$ cat config.mk
export PLATFORM = asap7
export DESIGN_NAME = rf_wb_unit
export DESIGN_NICKNAME = d
export VERILOG_FILES = /design/src/rtl/rf_wb_unit.sv
export SDC_FILE = /design/constraint.sdc
export NUM_CORES = 1
export LEC_CHECK = 0
export BUFFER_PORTS_ARGS = -buffer_cell BUFx4_ASAP7_75t_R
export CORE_MARGIN = 1.5
export CORE_UTILIZATION = 45
export CORNER = TC
export DETAILED_ROUTE_END_ITERATION = 8
export MAX_ROUTING_LAYER = M5
export PLACE_DENSITY = 0.75
export SLEW_MARGIN = 20
export SYNTH_ARGS = -nofsm -noshare
export SYNTH_HDL_FRONTEND = slang
export SYNTH_SLANG_ARGS = --single-unit
$ cat constraint.sdc
# times in ps, capacitances in fF
create_clock -name clk -period 245 [get_ports clk]
set_input_delay 36.75 -clock clk [delete_from_list [all_inputs] [get_ports clk]]
set_output_delay 36.75 -clock clk [all_outputs]
set_load 0.5 [all_outputs]
$ cat src/rtl/rf_wb_unit.sv
// rtl/rf_wb_unit.sv - register file writeback arbiter, load formatter and busy scoreboard
module rf_wb_unit #(
  parameter int ADDR_WIDTH = 5,
  parameter int DATA_WIDTH = 64
) (
  input  logic                       clk,
  input  logic                       rst_n,
  input  logic                       issue_valid,
  input  logic [ADDR_WIDTH-1:0]      issue_rd,
  output logic [(1<<ADDR_WIDTH)-1:0] busy,
  input  logic                       alu_valid,
  output logic                       alu_ready,
  input  logic [ADDR_WIDTH-1:0]      alu_rd,
  input  logic [DATA_WIDTH-1:0]      alu_data,
  input  logic                       lsu_valid,
  output logic                       lsu_ready,
  input  logic [ADDR_WIDTH-1:0]      lsu_rd,
  input  logic [DATA_WIDTH-1:0]      lsu_data,
  input  logic [1:0]                 lsu_size,
  input  logic                       lsu_unsigned,
  output logic                       rf_wen,
  output logic [ADDR_WIDTH-1:0]      rf_waddr,
  output logic [DATA_WIDTH-1:0]      rf_wdata,
  output logic                       idle
);

  localparam int NREG = 1 << ADDR_WIDTH;

  logic                  rf_wen_q,   rf_wen_d;
  logic [ADDR_WIDTH-1:0] rf_waddr_q, rf_waddr_d;
  logic [DATA_WIDTH-1:0] rf_wdata_q, rf_wdata_d;
  logic [NREG-1:0]       busy_q,     busy_d;
  // last_lsu_q = 1 when the LSU won the most recent transfer
  logic                  last_lsu_q, last_lsu_d;

  logic                  grant_lsu;
  logic                  fill;
  logic [DATA_WIDTH-1:0] lsu_fmt;

  // Round-robin grant: a lone valid always wins, a tie goes to the source not granted last
  always_comb begin
    grant_lsu = lsu_valid && (!alu_valid || !last_lsu_q);
    lsu_ready = rst_n && grant_lsu;
    alu_ready = rst_n && alu_valid && !grant_lsu;
  end

  // Load data extension to the full register width
  always_comb begin
    fill    = 1'b0;
    lsu_fmt = lsu_data;
    case (lsu_size)
      2'b00: begin
        fill    = !lsu_unsigned && lsu_data[7];
        lsu_fmt = {{(DATA_WIDTH-8){fill}}, lsu_data[7:0]};
      end
      2'b01: begin
        fill    = !lsu_unsigned && lsu_data[15];
        lsu_fmt = {{(DATA_WIDTH-16){fill}}, lsu_data[15:0]};
      end
      2'b10: begin
        fill    = !lsu_unsigned && lsu_data[31];
        lsu_fmt = {{(DATA_WIDTH-32){fill}}, lsu_data[31:0]};
      end
      default: lsu_fmt = lsu_data;
    endcase
  end

  // Next state of the output stage, arbitration pointer and scoreboard
  always_comb begin
    rf_wen_d   = 1'b0;
    rf_waddr_d = rf_waddr_q;
    rf_wdata_d = rf_wdata_q;
    last_lsu_d = last_lsu_q;
    if (lsu_ready) begin
      rf_wen_d   = (lsu_rd != '0);
      rf_waddr_d = lsu_rd;
      rf_wdata_d = lsu_fmt;
      last_lsu_d = 1'b1;
    end else if (alu_ready) begin
      rf_wen_d   = (alu_rd != '0);
      rf_waddr_d = alu_rd;
      rf_wdata_d = alu_data;
      last_lsu_d = 1'b0;
    end

    // Clear first so that a same-edge issue to the same register keeps it busy
    busy_d = busy_q;
    if (rf_wen_q) begin
      busy_d[rf_waddr_q] = 1'b0;
    end
    if (issue_valid && (issue_rd != '0)) begin
      busy_d[issue_rd] = 1'b1;
    end
    busy_d[0] = 1'b0;
  end

  // State registers with synchronous active-low reset
  always_ff @(posedge clk) begin
    if (!rst_n) begin
      rf_wen_q   <= 1'b0;
      rf_waddr_q <= '0;
      rf_wdata_q <= '0;
      busy_q     <= '0;
      last_lsu_q <= 1'b0;
    end else begin
      rf_wen_q   <= rf_wen_d;
      rf_waddr_q <= rf_waddr_d;
      rf_wdata_q <= rf_wdata_d;
      busy_q     <= busy_d;
      last_lsu_q <= last_lsu_d;
    end
  end

  assign rf_wen   = rf_wen_q;
  assign rf_waddr = rf_waddr_q;
  assign rf_wdata = rf_wdata_q;
  assign busy     = busy_q;
  assign idle     = (busy_q == '0) && !rf_wen_q;

endmodule

==> qor.csv, run 1 <==
stage,metric,value,unit
run_status,status,finished with violations,
run_status,failing checks,negative setup slack,
synth,Yosys reg bits,102,
floorplanning,I/O pins,256,
pwr,switch share,26.6,%
drt,Iter 0 DRT Violations,199,
cells_and_area,post-layout util,63.2,%
clocking,cts hold-fix bufs,0,
clocking,insertion delay to the later sink of the worst-skew pair,67,ps
timing,fmax,3.45,GHz
placement,GP Congestion,0.656,
timing,post-route setup TNS,-48.2,ps
synth,"Seq/Total Area, Yosys",36.4,%
floorplanning,Die X,16.5,µm
timing,Least-Margin Pin Slew,122,ps
pwr,internal cell power,0.869,mW
placement,DP Worst Slack,14.0,ps
pwr,Combinational Power Share,27.7,%
synth,Mapped Cells,692,
clocking,Longest Clk Path Bufs,2,
pwr,P_leak,113,nW
global_routing,vias in the first global route,7072,
drt,WL per Instance,2.23,µm
drt,Post-Route WL,2340,µm
clocking,TritonCTS clock tree,built,
global_routing,grt ovf,0,
timing,Fin. Hold Viols,0,
worst_setup_path,Worst Path Required,208,ps
timing,crit path time final,290,ps
clocking,CTS Sinks,102,
cells_and_area,diode count,0,
cells_and_area,Post-layout nets,1098,
global_routing,first-pass GRT wire length,3590,µm
cells_and_area,share of layout cells above drive strength 1,52.5,%
clocking,CTS buffer count,9,
drt,Final ANT Viol Nets,0,
placement,dpl cells,1021,
timing,final setup fails,2,
placement,HPWL after detailed placement,1840,µm
pwr,register share of total power,46.3,%
synth,synth top area cells,"DFFHQNx1 (36%), OA211x2 (12%), NAND2x1 (7.4%)",
placement,input/output buffers,254,
clocking,H-tree Lvls,3,
cells_and_area,area grow syn2layout,37.8,%
floorplanning,num rows,49,
pwr,NetSw,0.315,mW
synth,"Avg Cell Area, Syn",0.118,µm²
worst_setup_path,Setup CP Type,reg -> out,
timing,Final period util,118,%
timing,setup ws final,-45.0,ps
synth,"Net Count, Synth",843,
pwr,maximum vdd ir drop,3.17,mV
synth,synth unique cells,26,
floorplanning,Initial Utilization,45.9,%
min_path,WHS Path Cells,3,
cells_and_area,"Cell Count, Final, Fillers Out",1050,
min_path,HP Start,alu_valid,
clocking,clk slew on worst S/H paths,30,ps
worst_setup_path,R2R depth,6,
min_path,Worst Hold Path EP,last_lsu_q$_SDFFE_PN0P_,
timing,RSZ-0062 raised after global routing,yes,
floorplanning,Core Area,178,µm²
cells_and_area,Filler Cells Inserted,1009,
worst_setup_path,worst-path fanout max,2,
worst_setup_path,Critical R2R Capture,rf_wdata[27]$_SDFFE_PN0P_,
worst_setup_path,register-to-register setup slack,10,ps
timing,Slew HR,61.7,%
floorplanning,die area,271,µm²
synth,Mapped Area,81.7,µm²
pwr,Clock Power Share,26.0,%
worst_setup_path,"Data arrival, critical path",253,ps
drt,Detailed Routing Iterations Pass 1,4,
worst_setup_path,Critical R2R Launch,last_lsu_q$_SDFFE_PN0P_,
worst_setup_path,startpoint types,register,
timing,"Slew Viols, Final",0,
floorplanning,die height,16.5,µm
drt,vias per cell,6.81,
drt,vias post-DR,7155,
job,max-cap violations,0,
pwr,pwr dens,10500,nW/µm²
global_routing,largest net degree at the start of global routing,68,
timing,Final Skew,4.97,ps
worst_setup_path,Worst setup EP type,primary output,
synth,Synth top area share,36.4,%
clocking,CTS root buf,BUFx4,
drt,drt drc,0,
global_routing,total track usage,13.7,%
min_path,Hold Crit Class,in -> reg,
synth,Ys Warns,1,
synth,Yosys top cell by area,DFFHQNx1,
[registers in the layout (all words and copies together) (netlist names)]
name / cells
last_lsu_q: 1
busy: 31
rf_wen: 1
rf_wdata: 64
rf_waddr: 5
[synthesized netlist by cell type]
cell type,instances
AND2x4,2
BUFx2,33
DFFHQNx1,102
TIELOx1,1
NOR2x1,4
AND4x1,11
AOI21x1,32
OR3x1,8
AO32x1,1
AND5x1,4
OA211x2,82
AO221x1,8
AO221x2,1
BUFx3,13
NAND2x1,69
AO21x1,38
OA21x2,56
OR4x1,5
BUFx6f,5
OR2x2,14
AND3x1,56
AND2x2,28
OAI21x1,3
OR5x1,2
INVx1,112
NAND2x2,2
[metal layers]
layer | wire [µm] | global-route usage, % | vias up
M1 | - | - | 2861
M5 | 214 | 5.69 | 0
M7 | 0 | - | -
M2 | 760 | 19.8 | 3585
M4 | 378 | 7.60 | 152
M3 | 988 | 19.0 | 557
M6 | 0 | - | 0
[area by class of cell]
cell class	instances	area, µm²	share of cell area (%)
inverters	112	4.99	4.43
clock inverters	2	0.219	0.194
well taps	98	2.86	2.54
flip-flops and latches	102	29.7	26.4
tie cells	1	0.0437	0.0389
repair buffers	295	30.2	26.8
clock buffers	14	1.76	1.57
multi-input cells	426	42.7	38.0
[power groups by stage]
stage	logic (mW)	clock network, mW	registers, mW
5_1_grt	0.344	0.326	0.550
3_3_place_gp	0.320	0	0.570
3_5_place_dp	0.321	0	0.570
6_report	0.327	0.308	0.548
4_1_cts	0.330	0.313	0.548
2_1_floorplan	0.183	0	0.568
[critical path, cell delays in order (launching register included)]
cell	delay, ps
DFFHQNx1	58
AND4x1	33
AND5x1	44
AND4x1	33
BUFx4f	18
[how the worst max path moves through the flow]
stage                            start                        end  slack [ps]  cells after the start
2_1_floorplan  last_lsu_q$_SDFFE_PN0P_  rf_wdata[21]$_SDFFE_PN0P_          26                      7
3_3_place_gp                     rst_n  rf_wdata[13]$_SDFFE_PN0P_          16                      6
3_5_place_dp                     rst_n  rf_wdata[13]$_SDFFE_PN0P_          14                      6
4_1_cts            busy[23]$_SDFF_PN0_                       idle         -48                      4
5_1_grt            busy[23]$_SDFF_PN0_                       idle         -57                      4
6_report           busy[29]$_SDFF_PN0_                       idle         -45                      4
[cell families after synthesis]
logic type / Yosys count / synth area share (%)
compound gates: 221 / 29.5
simple gates: 205 / 22.7
buf+inv: 163 / 11.2
flops: 102 / 36.4
other cells: 1 / 0.0536
[cells in the final DEF (no fill, tap or decap), types with 2 or more instances in the layout]
cell type  instances
BUFx3             33
OAI21x1            3
OR5x1              2
OA21x2            56
BUFx6f             6
OA211x2           82
AND3x1            56
BUFx4            261
AO21x1            38
DFFHQNx1         102
OR4x1              5
AND2x4             2
AOI21x1           32
NOR2x1             4
AND2x2            28
OR3x1              8
INVx1            108
AND5x1             4
INVx2              3
AND4x1            11
NAND2x2            2
BUFx4f             4
BUFx10             4
OR2x2             14
AO221x1            8
NAND2x1           69
[timing repair]
action | CTS | global route
pin swaps | 11 | 3
resized for setup | 11 | 2
setup buffers | 13 | 2
setup endpoints to repair | 6 | 33
cloned | 1 | 0
[through the flow]
step	instance area, µm²	hold WS, ps	power [mW]
floorplan	81.7	51.8	0.751
global placement	109	69.5	0.890
detailed placement	109	69.3	0.891
CTS	113	2.44	1.19
global route	112	2.18	1.22
finish	112	5.81	1.18
Note: power is estimated with default switching activity, not from simulation.
==> run 2, diff against run 1 <==
- CORE_UTILIZATION: 45 -> 40
- PLACE_DENSITY: 0.75 -> 0.68
- RECOVER_POWER: default -> 100
- SLEW_MARGIN: 20 -> 5
==> qor.csv, run 2 (synthesized netlist as in run 1, its figures left out) <==
stage,metric,value,unit,change
timing,fmax,3.43,GHz,-0.55%
global_routing,vias in the first global route,7033,,-0.55%
cells_and_area,"commonest non-fill, non-tap cells in the layout","BUFx4 (261), INVx1 (110), DFFHQNx1 (102)",,
timing,Slew HR,61.8,%,+0.063 points
worst_setup_path,startpoint types,register,,
clocking,Longest Clk Path Bufs,2,,unchanged
global_routing,total track usage,12.6,%,-1.0 points
floorplanning,die height,17.3,µm,+5.0%
clocking,TritonCTS clock tree,built,,
placement,DP Worst Slack,3.27,ps,-10.8 ps
timing,Final Skew,5.54,ps,+0.569 ps
clocking,H-tree Lvls,3,,unchanged
pwr,P_leak,112,nW,-0.48%
clocking,clk slew on worst S/H paths,34,ps,+4 ps
placement,GP Congestion,0.657,,+0.14%
drt,WL M3,1020,µm,+3.3%
clocking,insertion delay to the later sink of the worst-skew pair,69,ps,+2 ps
drt,WL per Instance,2.32,µm,+3.9%
floorplanning,die area,299,µm²,+10%
worst_setup_path,Setup CP Type,reg -> out,,
cells_and_area,diode count,0,,unchanged
worst_setup_path,"Data arrival, critical path",255,ps,+2 ps
global_routing,first-pass GRT wire length,3690,µm,+2.8%
global_routing,grt ovf,0,,unchanged
floorplanning,Die X,17.3,µm,+5.0%
cells_and_area,share of layout cells above drive strength 1,52.5,%,-0.060 points
pwr,total power,1.21,mW,+1.8%
timing,"Slew Viols, Final",0,,unchanged
drt,Final ANT Viol Nets,0,,unchanged
cells_and_area,"most common cell after layout, fill and taps aside",BUFx4,,
floorplanning,Initial Utilization,40.8,%,-5.1 points
floorplanning,num rows,52,,+6.1%
cells_and_area,area grow syn2layout,38.4,%,
run_status,failing checks,negative setup slack,,
timing,final setup fails,3,,+1
drt,M4 WL post-DR,374,µm,-1.1%
drt,vias post-DR,7159,,+0.056%
timing,RSZ-0062 raised after global routing,yes,,
drt,wl on M2,846,µm,+11%
cells_and_area,Post-layout nets,1101,,+0.27%
worst_setup_path,CP cell instances,"AND4x1, AND5x1, AND4x1, BUFx4f",,
cells_and_area,"Cell Count, Final, Fillers Out",1059,,+0.86%
drt,Iter 0 DRT Violations,166,,-17%
drt,Detailed Routing Iterations Pass 1,4,,unchanged
cells_and_area,Largest register FFs,64,,unchanged
min_path,Hold Crit Class,in -> reg,,
placement,dpl cells,1027,,+0.59%
clocking,CTS root buf,BUFx4,,
worst_setup_path,Worst Path Required,208,ps,about the same
run_status,status,finished with violations,,
placement,HPWL after detailed placement,1910,µm,+3.8%
timing,Final period util,119,%,+0.65 points
pwr,maximum vdd ir drop,5.91,mV,+86%
global_routing,largest net degree at the start of global routing,67,,-1.5%
worst_setup_path,Worst setup EP type,primary output,,
worst_setup_path,register-to-register setup slack,4,ps,-7 ps
timing,crit path time final,292,ps,+1.59 ps
timing,Fin. Hold Viols,0,,unchanged
worst_setup_path,Slowest Stage Delay on Critical Path,59,ps,about the same
clocking,CTS buffer count,9,,unchanged
worst_setup_path,CP top delay family,simple AND/OR/NAND/NOR gates,,
placement,input/output buffers,254,,unchanged
clocking,CTS Sinks,102,,unchanged
pwr,pwr dens,10700,nW/µm²,+1.4%
job,max-cap violations,0,,unchanged
drt,drt drc,0,,unchanged
worst_setup_path,"Buf+Inv Stages, Crit Path",1,,unchanged
worst_setup_path,CP max-delay cell,DFFHQNx1,,
drt,Post-Route WL,2450,µm,+4.8%
drt,vias per cell,6.76,,-0.79%
timing,setup ws final,-46.6,ps,-1.59 ps
worst_setup_path,crit-path most repeated cell,AND4x1,,
timing,Least-Margin Pin Slew,122,ps,-0.202 ps
floorplanning,Core Area,200,µm²,+13%
floorplanning,I/O pins,256,,unchanged
worst_setup_path,worst-path fanout max,2,,unchanged
[run 2: cell types whose count changed in the layout (fill, tap and decap cells not counted), sizes merged]
| cell | before | now |
|---|---|---|
| BUF | 309 | 308 |
| INV | 114 | 116 |
| CKINVDC | 0 | 1 |
| OA21 | 56 | 57 |
[run 2: per-stage QoR]
step | hold WS [ps] | util (%) | TNS (ps) | instance area (µm²)
5_1_grt | 3.17 | 56.5 | -116 | 113
2_1_floorplan | 51.8 | - | 0 | 81.7
3_5_place_dp | 70.1 | 54.6 | 0 | 109
6_report | 6.99 | 56.5 | -54.7 | 113
4_1_cts | 0.846 | 56.5 | -59.5 | 113
3_3_place_gp | 69.3 | 54.6 | 0 | 109
[run 2: final cells by class]
type | count | area (µm²)
Multi-Input combinational cell | 427 | 42.8
Clock buffer | 11 | 1.56
Clock inverter | 5 | 0.773
Timing Repair Buffer | 297 | 30.1
Tie cell | 1 | 0.0437
Tap cell | 104 | 3.03
Inverter | 112 | 4.96
Fill cell | 1117 | 87.1
Sequential cell | 102 | 29.7
[run 2: what timing repair did]
| item | CTS | global route |
|---|---|---|
| setup buffers | 14 | 0 |
| endpoints found under the setup margin | 6 | 11 |
| pin swaps | 10 | 3 |
| hold buffers | 0 | 1 |
| endpoints found under the hold margin | 0 | 1 |
| gates cloned | 1 | 1 |
| gates resized for setup | 10 | 1 |
[run 2: final timing paths]
check	startpoint	end	depth (start not counted)
setup / recovery	busy[30]$_SDFF_PN0_	idle	4
hold / removal	issue_rd[3]	busy[2]$_SDFF_PN0_	3
setup reg to reg	last_lsu_q$_SDFFE_PN0P_	rf_wdata[60]$_SDFFE_PN0P_	6
hold reg to reg	busy[22]$_SDFF_PN0_	busy[22]$_SDFF_PN0_	2
[run 2: power by group]
part	internal (mW)	switching, mW	leakage, nW
sequential	0.527	0.0208	22.9
clock	0.139	0.190	2.81
combinational	0.204	0.125	86.5
total	0.870	0.336	112
[run 2: metal layers]
metal,vias up,share of wire (%),global-route usage (%)
M1,2869,-,-
M2,3625,34,19.3
M3,514,42,16.9
M4,151,15,6.95
M5,0,8.6,5.21
M6,0,0,-
M7,-,0,-
[run 2: worst register-to-register path, stage delays in order (launching register included)]
cell      delay [ps]
DFFHQNx1          64
BUFx2             27
OAI21x1           14
BUFx2             25
AO221x2           37
BUFx6f            26
OA21x2            45
